$ cat src/rtl/register_bank_if.sv
// Register-bank port bundle: read selects, write control/data and both read results.
// master drives selects and write data; slave (the bank) returns the read data.
interface register_bank_if #(
  parameter int DATA_W = 8,
  parameter int ADDR_W = 1
);
  logic [ADDR_W-1:0] read_reg1;
  logic [ADDR_W-1:0] read_reg2;
  logic              reg_write;
  logic              reg_dst;
  logic [DATA_W-1:0] data_memory_out;
  logic [DATA_W-1:0] read_data1;
  logic [DATA_W-1:0] read_data2_muxop;

  modport master (
    output read_reg1, read_reg2, reg_write, reg_dst, data_memory_out,
    input  read_data1, read_data2_muxop
  );

  modport slave (
    input  read_reg1, read_reg2, reg_write, reg_dst, data_memory_out,
    output read_data1, read_data2_muxop
  );
endinterface

$ cat src/rtl/register_bank.sv
// Two-read / one-write register file for the 8-bit datapath; combinational reads.
// Optional macro REG_BANK_BYPASS_EN forwards same-cycle write data to matching read ports.
module register_bank #(
  parameter int DATA_W = 8,
  parameter int ADDR_W = 1
) (
  input  logic                 clk,
  input  logic                 reset,
  register_bank_if.slave       rb
);
  localparam int NUM_REGS = 1 << ADDR_W;

  logic [NUM_REGS-1:0][DATA_W-1:0] regs_q, regs_d;
  logic [ADDR_W-1:0]               waddr;

  // reg_dst picks which read select doubles as the write destination
  always_comb waddr = rb.reg_dst ? rb.read_reg2 : rb.read_reg1;

  always_comb begin
    regs_d = regs_q;
    if (reset)             regs_d = '0;
    else if (rb.reg_write) regs_d[waddr] = rb.data_memory_out;
  end

  always_ff @(posedge clk) regs_q <= regs_d;

`ifdef REG_BANK_BYPASS_EN
  logic wr_live;
  always_comb wr_live = rb.reg_write && !reset;

  always_comb begin
    rb.read_data1       = regs_q[rb.read_reg1];
    rb.read_data2_muxop = regs_q[rb.read_reg2];
    if (wr_live && rb.read_reg1 == waddr) rb.read_data1       = rb.data_memory_out;
    if (wr_live && rb.read_reg2 == waddr) rb.read_data2_muxop = rb.data_memory_out;
  end
`else
  always_comb begin
    rb.read_data1       = regs_q[rb.read_reg1];
    rb.read_data2_muxop = regs_q[rb.read_reg2];
  end
`endif
endmodule

$ cat src/flat_wrapper.sv
// flat-port wrapper written by rule: the top's interface ports become plain ports
module register_bank_flat 
#(
  parameter int DATA_W = 8,
  parameter int ADDR_W = 1
)
  (clk, reset, rb_read_reg1, rb_read_reg2, rb_reg_write, rb_reg_dst, rb_data_memory_out, rb_read_data1, rb_read_data2_muxop);
  register_bank_if #(.DATA_W(DATA_W), .ADDR_W(ADDR_W)) rb_i ();
  input  logic clk;
  input  logic reset;
  input wire logic [$bits(rb_i.read_reg1)-1:0] rb_read_reg1;
  input wire logic [$bits(rb_i.read_reg2)-1:0] rb_read_reg2;
  input wire logic [$bits(rb_i.reg_write)-1:0] rb_reg_write;
  input wire logic [$bits(rb_i.reg_dst)-1:0] rb_reg_dst;
  input wire logic [$bits(rb_i.data_memory_out)-1:0] rb_data_memory_out;
  output wire logic [$bits(rb_i.read_data1)-1:0] rb_read_data1;
  output wire logic [$bits(rb_i.read_data2_muxop)-1:0] rb_read_data2_muxop;
  assign rb_i.read_reg1 = rb_read_reg1;
  assign rb_i.read_reg2 = rb_read_reg2;
  assign rb_i.reg_write = rb_reg_write;
  assign rb_i.reg_dst = rb_reg_dst;
  assign rb_i.data_memory_out = rb_data_memory_out;
  assign rb_read_data1 = rb_i.read_data1;
  assign rb_read_data2_muxop = rb_i.read_data2_muxop;
  register_bank #(.DATA_W(DATA_W), .ADDR_W(ADDR_W)) u_core (.clk(clk), .reset(reset), .rb(rb_i));
endmodule
$ cat config.mk
export PLATFORM = asap7
export DESIGN_NAME = register_bank_flat
export DESIGN_NICKNAME = d
export VERILOG_FILES = /design/src/rtl/register_bank_if.sv /design/src/rtl/register_bank.sv /design/src/flat_wrapper.sv
export SDC_FILE = /design/constraint.sdc
export NUM_CORES = 1
export LEC_CHECK = 0
export BUFFER_PORTS_ARGS = -buffer_cell BUFx2_ASAP7_75t_R
export CORE_ASPECT_RATIO = 0.8
export CORE_MARGIN = 3
export CORE_UTILIZATION = 40
export CORNER = BC
export DETAILED_ROUTE_END_ITERATION = 10
export MAX_ROUTING_LAYER = M5
export SLEW_MARGIN = 20
export SYNTH_ARGS = -nofsm -noshare
export SYNTH_HDL_FRONTEND = slang
export SYNTH_SLANG_ARGS = --single-unit
$ cat constraint.sdc
# times in ps, capacitances in fF
create_clock -name clk -period 160 [get_ports clk]
set_input_delay 8 -clock clk [delete_from_list [all_inputs] [get_ports clk]]
set_output_delay 8 -clock clk [all_outputs]
set_load 2 [all_outputs]
# Word-level counts from Yosys, hierarchy flattened
# Cells that the tools add are included.
# op_classes
bitwise,0
add_sub_neg,0
reduce_logical,1
multipliers,0
muxes,8
div_mod_pow,0
n_shift,0
eq_ne,0
order_cmp,4
# op_table
cell,n
$mux 8,5
$bwmux 16,1
$demux 8 s1,1
$lt 1x2->1 const B,3
$ge 1x1->1 const B,1
$logic_and 1x1->1,1
$mux 1,1
# word_totals
elab_cells,15
mem_bits_rw,0
inputBits,14
latch_bits,0
mem_count,0
register_bits,16
mem_bits_ro,0

# Logic depth before layout (Yosys ltp)
# Gate-level depths: netlist of run 1.
# depth
word_depth,6
ltp_mapped,6

# Worst setup path after synthesis of run 1
# Ideal clock, no wire load.
# synth_path
kind,input to register
from,input rb_read_reg2
to,register u_core.regs_q[6] (netlist bit)
cell_stages,6
t_arrival_ps,106.4
n_path_buf,2
setup_slack_ps,38.5
path_cell_list,BUFx6f -> AND2x4 -> AO211x2 -> BUFx6f -> NAND2x1 -> OA211x2
# synth_via
elab_chain_cells,6
word_cells_on_any_way,7
cone_classes,order compare: 2; mux: 4; reduce/logical: 1
# synth_lines
item,line,source
"start, declared",flat_wrapper.sv:12,input wire logic [$bits(rb_i.read_reg2)-1:0] rb_read_reg2;
$mux 1 *,register_bank.sv:17,always_comb waddr = rb.reg_dst ? rb.read_reg2 : rb.read_reg1;
$lt 1x2->1 (implied by the code) or $ge 1x1->1 (tied branches),register_bank.sv:22,else if (rb.reg_write) regs_d[waddr] = rb.data_memory_out;
$logic_and 1x1->1 (implied by the code),register_bank.sv:22,
$mux 8 (implied by the code),register_bank.sv:22,
$demux 8 s1 *,register_bank.sv:22,
$bwmux 16 *,register_bank.sv:22,
"end signal, assigned",register_bank.sv:25,always_ff @(posedge clk) regs_q <= regs_d;
"end, declared",register_bank.sv:13,"logic [NUM_REGS-1:0][DATA_W-1:0] regs_q, regs_d;"
# Every way passes the cells marked *; elsewhere a longest branch is shown, timed or not.
# A chain may end at the register's enable or synchronous reset.

# Worst setup path after layout of run 1
# layout_path
from,register u_core.regs_q[9] (netlist bit)
to,output rb_read_data2_muxop[1]
# layout_via
elab_chain_cells,2
# layout_lines
item,line,source
$mux 8 (implied by the code) (2 in a row),register_bank.sv:40,rb.read_data2_muxop = regs_q[rb.read_reg2];
"end, declared",flat_wrapper.sv:17,output wire logic [$bits(rb_i.read_data2_muxop)-1:0] rb_read_data2_muxop;
# Every way passes these cells. The select of a mux whose other input is x is not followed.

==> results of run 1 <==
## logic make-up (layout without fill, tap and decap cells)
kind of cell	Yosys count	in the layout	share of synthesized area, %
compound gates	42	42	33.73
buf+inv	28	62	12.77
simple gates	27	27	18.56
flops	16	16	34.93
## layer usage
metal | routed length, µm | vias up | GRT usage (%) | part of all wire (%)
M1 | - | 437 | - | -
M2 | 109 | 513 | 5.199 | 36
M3 | 134 | 57 | 4.965 | 45
M4 | 39 | 19 | 1.971 | 13
M5 | 19 | 0 | 1.026 | 6.3
M6 | 0 | 0 | - | 0
M7 | 0 | - | - | 0
## where the power goes
group	total [µW]	leakage, µW	switching, µW	internal [µW]
Combinational	114	0.00693	52.1	62.2
Clock	70.5	0.000130	44.9	25.6
Sequential	174	0.00259	10.0	164
Total	359	0.00965	107	252
## path summary, 6_finish.rpt
check                           endpoint  slack, ps
setup / recovery  rb_read_data2_muxop[1]         28
hold reg to reg         u_core.regs_q[1]         57
setup reg to reg        u_core.regs_q[9]         63
hold / removal         u_core.regs_q[11]          7
## through the flow
step / util, % / instance area (µm²) / hold WS (ps) / std cells
after CTS: 53.36 / 16.66 / 7.199 / 183
after global placement: 50.79 / 15.86 / 31.58 / 172
after floorplan: - / 13.36 / 19.08 / 113
after global routing: 53.36 / 16.66 / 6.379 / 183
final: 53.36 / 16.66 / 7.290 / 183
after detailed placement: 50.79 / 15.86 / 31.75 / 172
## critical path, cell delays in order (launching register included)
cell and delay (ps):
DFFHQNx1 47, NAND2x1 14, OA21x2 16, BUFx2 15
## cells in the final DEF (no fill, tap or decap)
master and n:
DFFHQNx1 16, NOR2x1 1, NAND2x1 23, BUFx3 2
NAND2x2 1, AO211x2 1, OA21x2 17, BUFx2 40
OA211x2 15, AND2x4 1, AO21x1 9, AND2x2 1
INVx1 20
## timing repair
item,CTS,global route
setup buffers,0,0
hold endpoints to repair,15,0
setup endpoints to repair,0,0
hold buffers,8,0
## final cells by class
type / instances / share of cell area [%]
Clock buffer: 3 / 1.312
Inverter: 20 / 5.249
Multi-Input combinational cell: 69 / 41.91
Sequential cell: 16 / 28.00
Tap cell: 36 / 6.299
Timing Repair Buffer: 39 / 17.24
==> reports/results.txt, run 1 <==
Mapped cell area = 13.36 µm²
# resized after CTS = 0
Overall Power = 359.3 µW
Cell with the most instances after synthesis = NAND2x1
Via count = 1026
Area of the multi-input gates = 6.984 µm²
List of most frequent post-synthesis cells = 23 x NAND2x1, 20 x INVx1, 17 x OA21x2, 16 x DFFHQNx1, 15 x OA211x2
Synth Flop Type = DFFHQNx1
Clock tree buffer depth = 2
CTS H-Tree Depth = 1
Post-synth ARST share = 0%
Most flops, register = u_core.regs_q
Avg Synthesized Cell Area = 0.1182 µm²
Clock root buffer = BUFx2
Status = finished clean
Nets = 163
Seq/Total Area, Yosys = 34.93%
Worst-Margin Slew = 63.56 ps
First-pass GRT wire length = 462 µm
CTS clk-pin slew, worst paths = 19 ps
Final Slew Violations = 0
Synthesized flop and latch total = 16
Core area = 31.23 µm²
Reg2Reg Launch Point = u_core.regs_q[9]
Row Count = 18
IO Pins = 30
Fmax = 7579 MHz
Area contributors post-synth = DFFHQNx1 35%, NAND2x1 15%, OA211x2 13%
Synth area leader = DFFHQNx1
Worst vdd ir = 0.004276 V
Final setup margin = 28.05 ps
CTS Sinks = 16
Crit path kind = flop to primary output
Width of the die = 12.46 µm
CP startpoint = u_core.regs_q[9]
Synth top area share = 34.93%
Fraction of layout cells with a size suffix above 1 = 53.06%
Initial DRC count = 27
Num CTS Buffers = 3
Syn nets = 127
Die H = 11.17 µm
Fin. Hold Viols = 0
Netlist cell types = 14
MaxCap Viol Count = 0
Synth Warn # = 1
DRT Pass-1 Iters = 3
Mapped Cells = 113
Hpwl dp = 247.9 µm
Slew HR = 80.14%
DRC violations left = 0
RSZ-0062 raised after global routing = no
Synth-to-Final Area Change = 24.78%
Fill cell count = 200
CTS tree = built
Crit-path max FO = 3
Static Leakage = 0.009648 µW
RePlAce Congestion = 0.5197
Dpl ws = 26.95 ps
PwrDens = 21560 nW/µm²
Fin Clk Skew = 0 ps
Diode count = 0
Worst r2r path cells = 3
Final ANT Viol Nets = 0
Worst hold path class = input pin to flop
Fin crit period = 131.9 ps
Gr usage total = 3.486%
Initial Util = 42.76%
WP data arrival = 124 ps
Setup violations, final = 0
Post-DR vias/cell = 5.607
Critical Path RT = 152 ps
Die area = 139.2 µm²
Pin count of the biggest net entering global routing = 17
Min-Delay Path Depth = 3
Worst setup EP type = primary output
Total negative setup slack = 0 ps
Final wirelength = 301 µm
Via count of the first global-routing pass = 950
Hold Startpoint = rb_data_memory_out[3]
Top flop regs = u_core.regs_q (16)
Startpoint types = flop
DR WL/cell = 1.645 µm
Fraction of the cycle the final worst path needs = 82.47%
Register area = 4.666 µm²
IO Port Bufs = 29
Largest register FFs = 16
Clk Latency, worst-skew pair = 31 ps
Grt ovf = 0
(Power assumes the default switching activity.)
==> run 2: changes to the inputs <==
--- a/config.mk
+++ b/config.mk
@@ -12,6 +12,7 @@
 export CORNER = BC
 export DETAILED_ROUTE_END_ITERATION = 10
 export MAX_ROUTING_LAYER = M5
+export PLACE_DENSITY = 0.67
 export SLEW_MARGIN = 20
 export SYNTH_ARGS = -nofsm -noshare
 export SYNTH_HDL_FRONTEND = slang
==> constraint.sdc (replaced) <==
# times in ps, capacitances in fF
create_clock -name clk -period 114 [get_ports clk]
set_input_delay 5.7 -clock clk [delete_from_list [all_inputs] [get_ports clk]]
set_output_delay 5.7 -clock clk [all_outputs]
set_load 2 [all_outputs]
==> run 2 against run 1 <==
  * The flow now finishes with violations (setup timing)
  * Via count up 1.5%
  * Sequential cell count unchanged
  * Non-clock buffer count up 7
  * Sequential power up 41%
  * Critical path type unchanged
  * Largest power group unchanged
==> reports/results.txt, run 2 (synthesis gave the netlist of run 1 again) <==
Fin Clk Skew = 0 ps (unchanged)
Top delay family on crit path = flip-flops
Dpl ws = -15.37 ps (-42.32 ps)
Final hold slack = 5.571 ps (-1.719 ps)
Post-route design area = 17.98 µm² (+7.9%)
Psw = 153.9 µW (+44%)
First-pass GRT wire length = 489 µm (+5.8%)
Startpoint types = flop
Reg2Reg Launch Point = u_core.regs_q[12]
Final ANT Viol Nets = 0 (unchanged)
Comb power frac = 35.6% (+3.8 points)
Crit-path max FO = 3 (unchanged)
Worst vdd ir = 0.006332 V (+48%)
Via count = 1041 (+1.5%)
Clock power share = 18.3% (-1.3 points)
Static Leakage = 0.01115 µW (+16%)
Grt ovf = 0 (unchanged)
Slowest CP cell = DFFHQNx1
Fill cell count = 172 (-14%)
Switching portion of total power = 28.92% (-0.87 points)
Slew HR = 80.66% (+0.52 points)
Crit path kind = flop to primary output
Worst-Margin Slew = 61.89 ps (-1.672 ps)
MaxCap Viol Count = 0 (unchanged)
Overall Power = 532.2 µW (+48%)
RSZ-0062 raised after global routing = yes
Final setup margin = -12.77 ps (-40.82 ps)
Hold Startpoint = rb_data_memory_out[2]
Nets = 170 (+4.3%)
Initial DRC count = 23 (-15%)
Fraction of layout cells with a size suffix above 1 = 55.19% (+2.1 points)
Status = finished with violations
CTS Sinks = 16 (unchanged)
CTS clk-pin slew, worst paths = 19 ps (about the same)
Top flop regs = u_core.regs_q (16)
Fmax = 7889 MHz
Num CTS Buffers = 3 (unchanged)
Hpwl dp = 262.9 µm (+6.1%)
Core area = 31.23 µm² (unchanged)
Seq pwr share = 46.1% (-2.5 points)
Post-DR vias/cell = 5.479 (-2.3%)
Post-place instance area = 16.33 µm² (+2.9%)
Clock root buffer = BUFx2
PwrDens = 29610 nW/µm² (+37%)
CTS tree = built
Gr usage total = 3.569% (+0.082 points)
Critical Path RT = 108 ps (-44 ps)
Die area = 139.2 µm² (unchanged)
Largest register FFs = 16 (unchanged)
DR WL/cell = 1.647 µm (+0.16%)
CP startpoint = u_core.regs_q[13]
Total negative setup slack = -170.1 ps (-170.1 ps)
Failing checks = setup timing
RePlAce Congestion = 0.5210 (+0.25%)
IO Pins = 30 (unchanged)
Initial Util = 42.76% (unchanged)
Final wirelength = 313 µm (+4.0%)
Worst setup EP type = primary output
Setup violations, final = 16 (+16)
Via count of the first global-routing pass = 1079 (+14%)
Commonest cells after routing, fill and taps aside = 24 x BUFx2, 23 x NAND2x1, 20 x INVx1
Die H = 11.17 µm (unchanged)
Synth-to-Final Area Change = 34.61%
Clock tree buffer depth = 2 (unchanged)
DRT Pass-1 Iters = 2 (-1)
Worst path max stage delay = 46 ps (about the same)
WP data arrival = 121 ps (-3 ps)
Most flops, register = u_core.regs_q
Pint = 378.3 µW (+50%)
CTS H-Tree Depth = 1 (unchanged)
IO Port Bufs = 29 (unchanged)
Width of the die = 12.46 µm (unchanged)
Fin crit period = 126.8 ps
Final Slew Violations = 0 (unchanged)
Worst hold path class = input pin to flop
Pin count of the biggest net entering global routing = 17 (unchanged)
Fraction of the cycle the final worst path needs = 111.2%
CP bufs+invs = 1 (unchanged)
Most common cell after layout, fill and taps aside = BUFx2
DRC violations left = 0 (unchanged)
Fin. Hold Viols = 0 (unchanged)
Row Count = 18 (unchanged)
Diode count = 0 (unchanged)
CP cell instances = NAND2x1 -> OA21x2 -> BUFx3
Clk Latency, worst-skew pair = 31 ps (about the same)
-- run 2: final timing paths --
| kind | to | slack (ps) | depth (start not counted) |
|---|---|---|---|
| hold / removal | u_core.regs_q[10] | 6 | 3 |
| setup reg to reg | u_core.regs_q[12] | 7 | 4 |
| setup / recovery | rb_read_data2_muxop[5] | -13 | 3 |
| hold reg to reg | u_core.regs_q[4] | 57 | 2 |
-- run 2: worst register-to-register path, stage delays in order, from the launching register on --
cell	delay, ps
DFFHQNx1	47
BUFx3	17
INVx1	5
AO21x1	15
OA211x2	25
-- run 2: per-layer routing --
metal  GRT usage, %  vias to the layer above  wire length (µm)
M7                -                        -                 0
M3            5.448                       46               140
M5            1.144                        0                19
M1                -                      451                 -
M2            5.040                      526               114
M4            1.768                       18                39
M6                -                        0                 0
-- run 2: what timing repair did --
| item | 4_1_cts | 5_1_grt |
|---|---|---|
| pin swaps | 16 | 2 |
| hold endpoints to repair | 15 | 0 |
| gates resized for setup | 18 | 4 |
| setup buffers | 1 | 2 |
| endpoints found under the setup margin | 16 | 16 |
| hold buffers | 8 | 0 |
-- run 2: area by class of cell --
class	count	area, µm²	area share (%)
Multi-Input combinational cell	69	6.984	38.85
Sequential cell	16	4.666	25.95
Timing Repair Buffer	46	4.184	23.28
Tap cell	36	1.050	5.839
Inverter	20	0.8748	4.866
Clock buffer	3	0.2187	1.217
-- run 2: power by group through the flow --
stage	sequential [µW]	clock [µW]	combinational, µW
global placement	253	0	162
global route	246	105	200
CTS	245	98.7	184
finish	245	97.5	190
detailed placement	253	0	164
floorplan	251	0	123
-- run 2: per-stage QoR --
stage	utilization, %	std cells
after floorplan	-	113
after global placement	52.29	176
after detailed placement	52.29	176
after CTS	56.26	188
after global routing	57.56	190
final	57.56	190
==> run 3: changes to the inputs <==
--- a/config.mk
+++ b/config.mk
@@ -6,13 +6,15 @@
 export NUM_CORES = 1
 export LEC_CHECK = 0
 export BUFFER_PORTS_ARGS = -buffer_cell BUFx2_ASAP7_75t_R
+export CELL_PAD_IN_SITES_DETAIL_PLACEMENT = 1
+export CELL_PAD_IN_SITES_GLOBAL_PLACEMENT = 1
 export CORE_ASPECT_RATIO = 0.8
 export CORE_MARGIN = 3
-export CORE_UTILIZATION = 40
+export CORE_UTILIZATION = 39
 export CORNER = BC
 export DETAILED_ROUTE_END_ITERATION = 10
 export MAX_ROUTING_LAYER = M5
-export PLACE_DENSITY = 0.67
+export PLACE_DENSITY_LB_ADDON = 0.1
 export SLEW_MARGIN = 20
 export SYNTH_ARGS = -nofsm -noshare
 export SYNTH_HDL_FRONTEND = slang
==> constraint.sdc (replaced) <==
# times in ps, capacitances in fF
create_clock -name clk -period 120 [get_ports clk]
set_input_delay 6 -clock clk [delete_from_list [all_inputs] [get_ports clk]]
set_output_delay 6 -clock clk [all_outputs]
set_load 2 [all_outputs]
==> run 3 against run 2 <==
  * The flow still finishes with violations (setup timing)
  * Clock skew unchanged
  * Hold slack better by 0.22 ps
  * Non-clock buffer count down 2
  * Total power down 3.3%
  * Global-route usage up 0.31 points
  * Critical endpoint is now rb_read_data1[3]
  * Highest routed layer unchanged
==> reports/results.txt, run 3 (synthesis gave the netlist of run 1 again) <==
CTS Sinks = 16 (unchanged)
Worst setup EP type = primary output
Largest register FFs = 16 (unchanged)
Fill cell count = 244 (+42%)
Fmax = 7887 MHz
MaxCap Viol Count = 0 (unchanged)
Clk Latency, worst-skew pair = 31 ps (about the same)
IO Port Bufs = 29 (unchanged)
Startpoint types = flop
Gr usage total = 3.883% (+0.31 points)
CTS H-Tree Depth = 1 (unchanged)
Overall Power = 514.5 µW (-3.3%)
Die H = 11.23 µm (+0.59%)
Hold Startpoint = rb_data_memory_out[5]
Pin count of the biggest net entering global routing = 17 (unchanged)
Grt ovf = 0 (unchanged)
FF-to-FF setup slack = 13 ps (+6 ps)
Hold Path End = u_core.regs_q[13]
Status = finished with violations
GR Util M4 = 1.536% (-0.23 points)
Via count = 1040 (-0.096%)
Post-DR vias/cell = 5.532 (+0.97%)
Nets = 168 (-1.2%)
Worst vdd ir = 0.006509 V (+2.8%)
Initial DRC count = 12 (-48%)
GR Layer Usage M3 = 5.623% (+0.18 points)
RR Endpoint = u_core.regs_q[8]
Fin. Hold Viols = 0 (unchanged)
RePlAce Congestion = 0.5364 (+3.0%)
Initial Util = 42.41% (-0.36 points)
Core area = 31.49 µm² (+0.84%)
Final Slew Violations = 0 (unchanged)
Via count of the first global-routing pass = 1046 (-3.1%)
Reg2Reg Launch Point = u_core.regs_q[8]
Final wirelength = 335 µm (+7.0%)
Static Leakage = 0.01129 µW (+1.3%)
Clock tree buffer depth = 2 (unchanged)
Fraction of layout cells with a size suffix above 1 = 54.61% (-0.59 points)
Final ANT Viol Nets = 0 (unchanged)
Commonest cells after routing, fill and taps aside = 24 x BUFx2, 23 x NAND2x1, 20 x INVx1
Synth-to-Final Area Change = 35.92%
Failing checks = setup timing
Num CTS Buffers = 3 (unchanged)
Critical Path RT = 114 ps (+6 ps)
DRC violations left = 0 (unchanged)
M2 wire length = 137 µm (+20%)
RSZ-0062 raised after global routing = yes
Row Count = 18 (unchanged)
WP data arrival = 121 ps (about the same)
Fin Clk Skew = 0 ps (unchanged)
Die area = 140.9 µm² (+1.3%)
M4 routed WL = 31 µm (-21%)
Fraction of the cycle the final worst path needs = 105.7%
First-pass GRT wire length = 535 µm (+9.4%)
IO Pins = 30 (unchanged)
Top flop regs = u_core.regs_q (16)
Final hold slack = 5.793 ps (+0.2219 ps)
PwrDens = 28340 nW/µm² (-4.3%)
Most common cell after layout, fill and taps aside = BUFx2
Worst-Margin Slew = 62.59 ps (+0.6931 ps)
Diode count = 0 (unchanged)
Total length of routed M3 wires = 150 µm (+7.1%)
Most flops, register = u_core.regs_q
Post-layout util = 57.64% (+0.076 points)
DR WL/cell = 1.782 µm (+8.2%)
Crit-path max FO = 3 (unchanged)
Width of the die = 12.54 µm (+0.66%)
Fin crit period = 126.8 ps
Clock root buffer = BUFx2
Hpwl dp = 271.4 µm (+3.2%)
Crit path kind = flop to primary output
Final setup margin = -6.788 ps (+5.978 ps)
CTS tree = built
Min-Delay Path Depth = 3 (unchanged)
Setup violations, final = 16 (unchanged)
Busiest grt layer = M2
M2 GRT Util = 6.359% (+1.3 points)
Slew HR = 80.44% (-0.22 points)
Worst hold path class = input pin to flop
CTS clk-pin slew, worst paths = 19 ps (about the same)
Worst r2r path cells = 4 (unchanged)
DRT Pass-1 Iters = 2 (unchanged)
run 3: cell types whose count changed in the layout (fill, tap and decap cells not counted), sizes merged:
cell | before | now
BUF | 49 | 47
run 3: cell type report:
type                            count  area (µm²)  area share [%]
Tap cell                           36       1.050           5.783
Sequential cell                    16       4.666           25.70
Multi-Input combinational cell     69       6.984           38.47
Clock buffer                        3      0.2187           1.205
Timing Repair Buffer               44       4.359           24.02
Inverter                           20      0.8748           4.819
run 3: repair_timing:
item	CTS	global route
endpoints found under the hold margin	15	0
pin swaps	16	0
gates resized for setup	19	10
hold buffers	8	0
setup buffers	1	0
setup endpoints to repair	16	16
run 3: worst max path at each step:
stage | startpoint | end | slack (ps) | cells after the start
2_1_floorplan | rb_read_reg2 | u_core.regs_q[6] | 0.5 | 6
3_3_place_gp | rb_read_reg2 | u_core.regs_q[11] | -9 | 5
3_5_place_dp | rb_read_reg2 | u_core.regs_q[14] | -11 | 5
4_1_cts | u_core.regs_q[12] | rb_read_data2_muxop[4] | -7 | 3
5_1_grt | u_core.regs_q[11] | rb_read_data1[3] | -11 | 3
6_report | u_core.regs_q[11] | rb_read_data1[3] | -7 | 3
run 3: where the power goes:
part           switching [µW]  total (µW)  internal (µW)
Clock                    60.2        94.4           34.1
Combinational            76.1         187            111
Sequential               13.5         233            219
run 3: per-stage QoR:
step | cell area, µm² | std cells | setup TNS [ps] | setup slack [ps]
floorplan | 13.36 | 113 | 0 | 0.4563
global placement | 16.27 | 176 | -68.93 | -8.662
detailed placement | 16.27 | 176 | -89.11 | -11.47
CTS | 17.57 | 188 | -105.6 | -7.497
global route | 18.15 | 188 | -160.2 | -11.47
finish | 18.15 | 188 | -89.41 | -6.788
run 3: per-layer routing:
| metal | vias to the layer above | part of all wire (%) |
|---|---|---|
| M1 | 447 | - |
| M2 | 523 | 41 |
| M3 | 54 | 45 |
| M4 | 16 | 9.3 |
| M5 | 0 | 4.5 |
| M6 | 0 | 0 |
| M7 | - | 0 |
run 3: worst max-delay path: stages, from the launching register on:
cell and delay [ps]:
DFFHQNx1 47, NAND2x1 11, OA21x2 18, BUFx6f 12
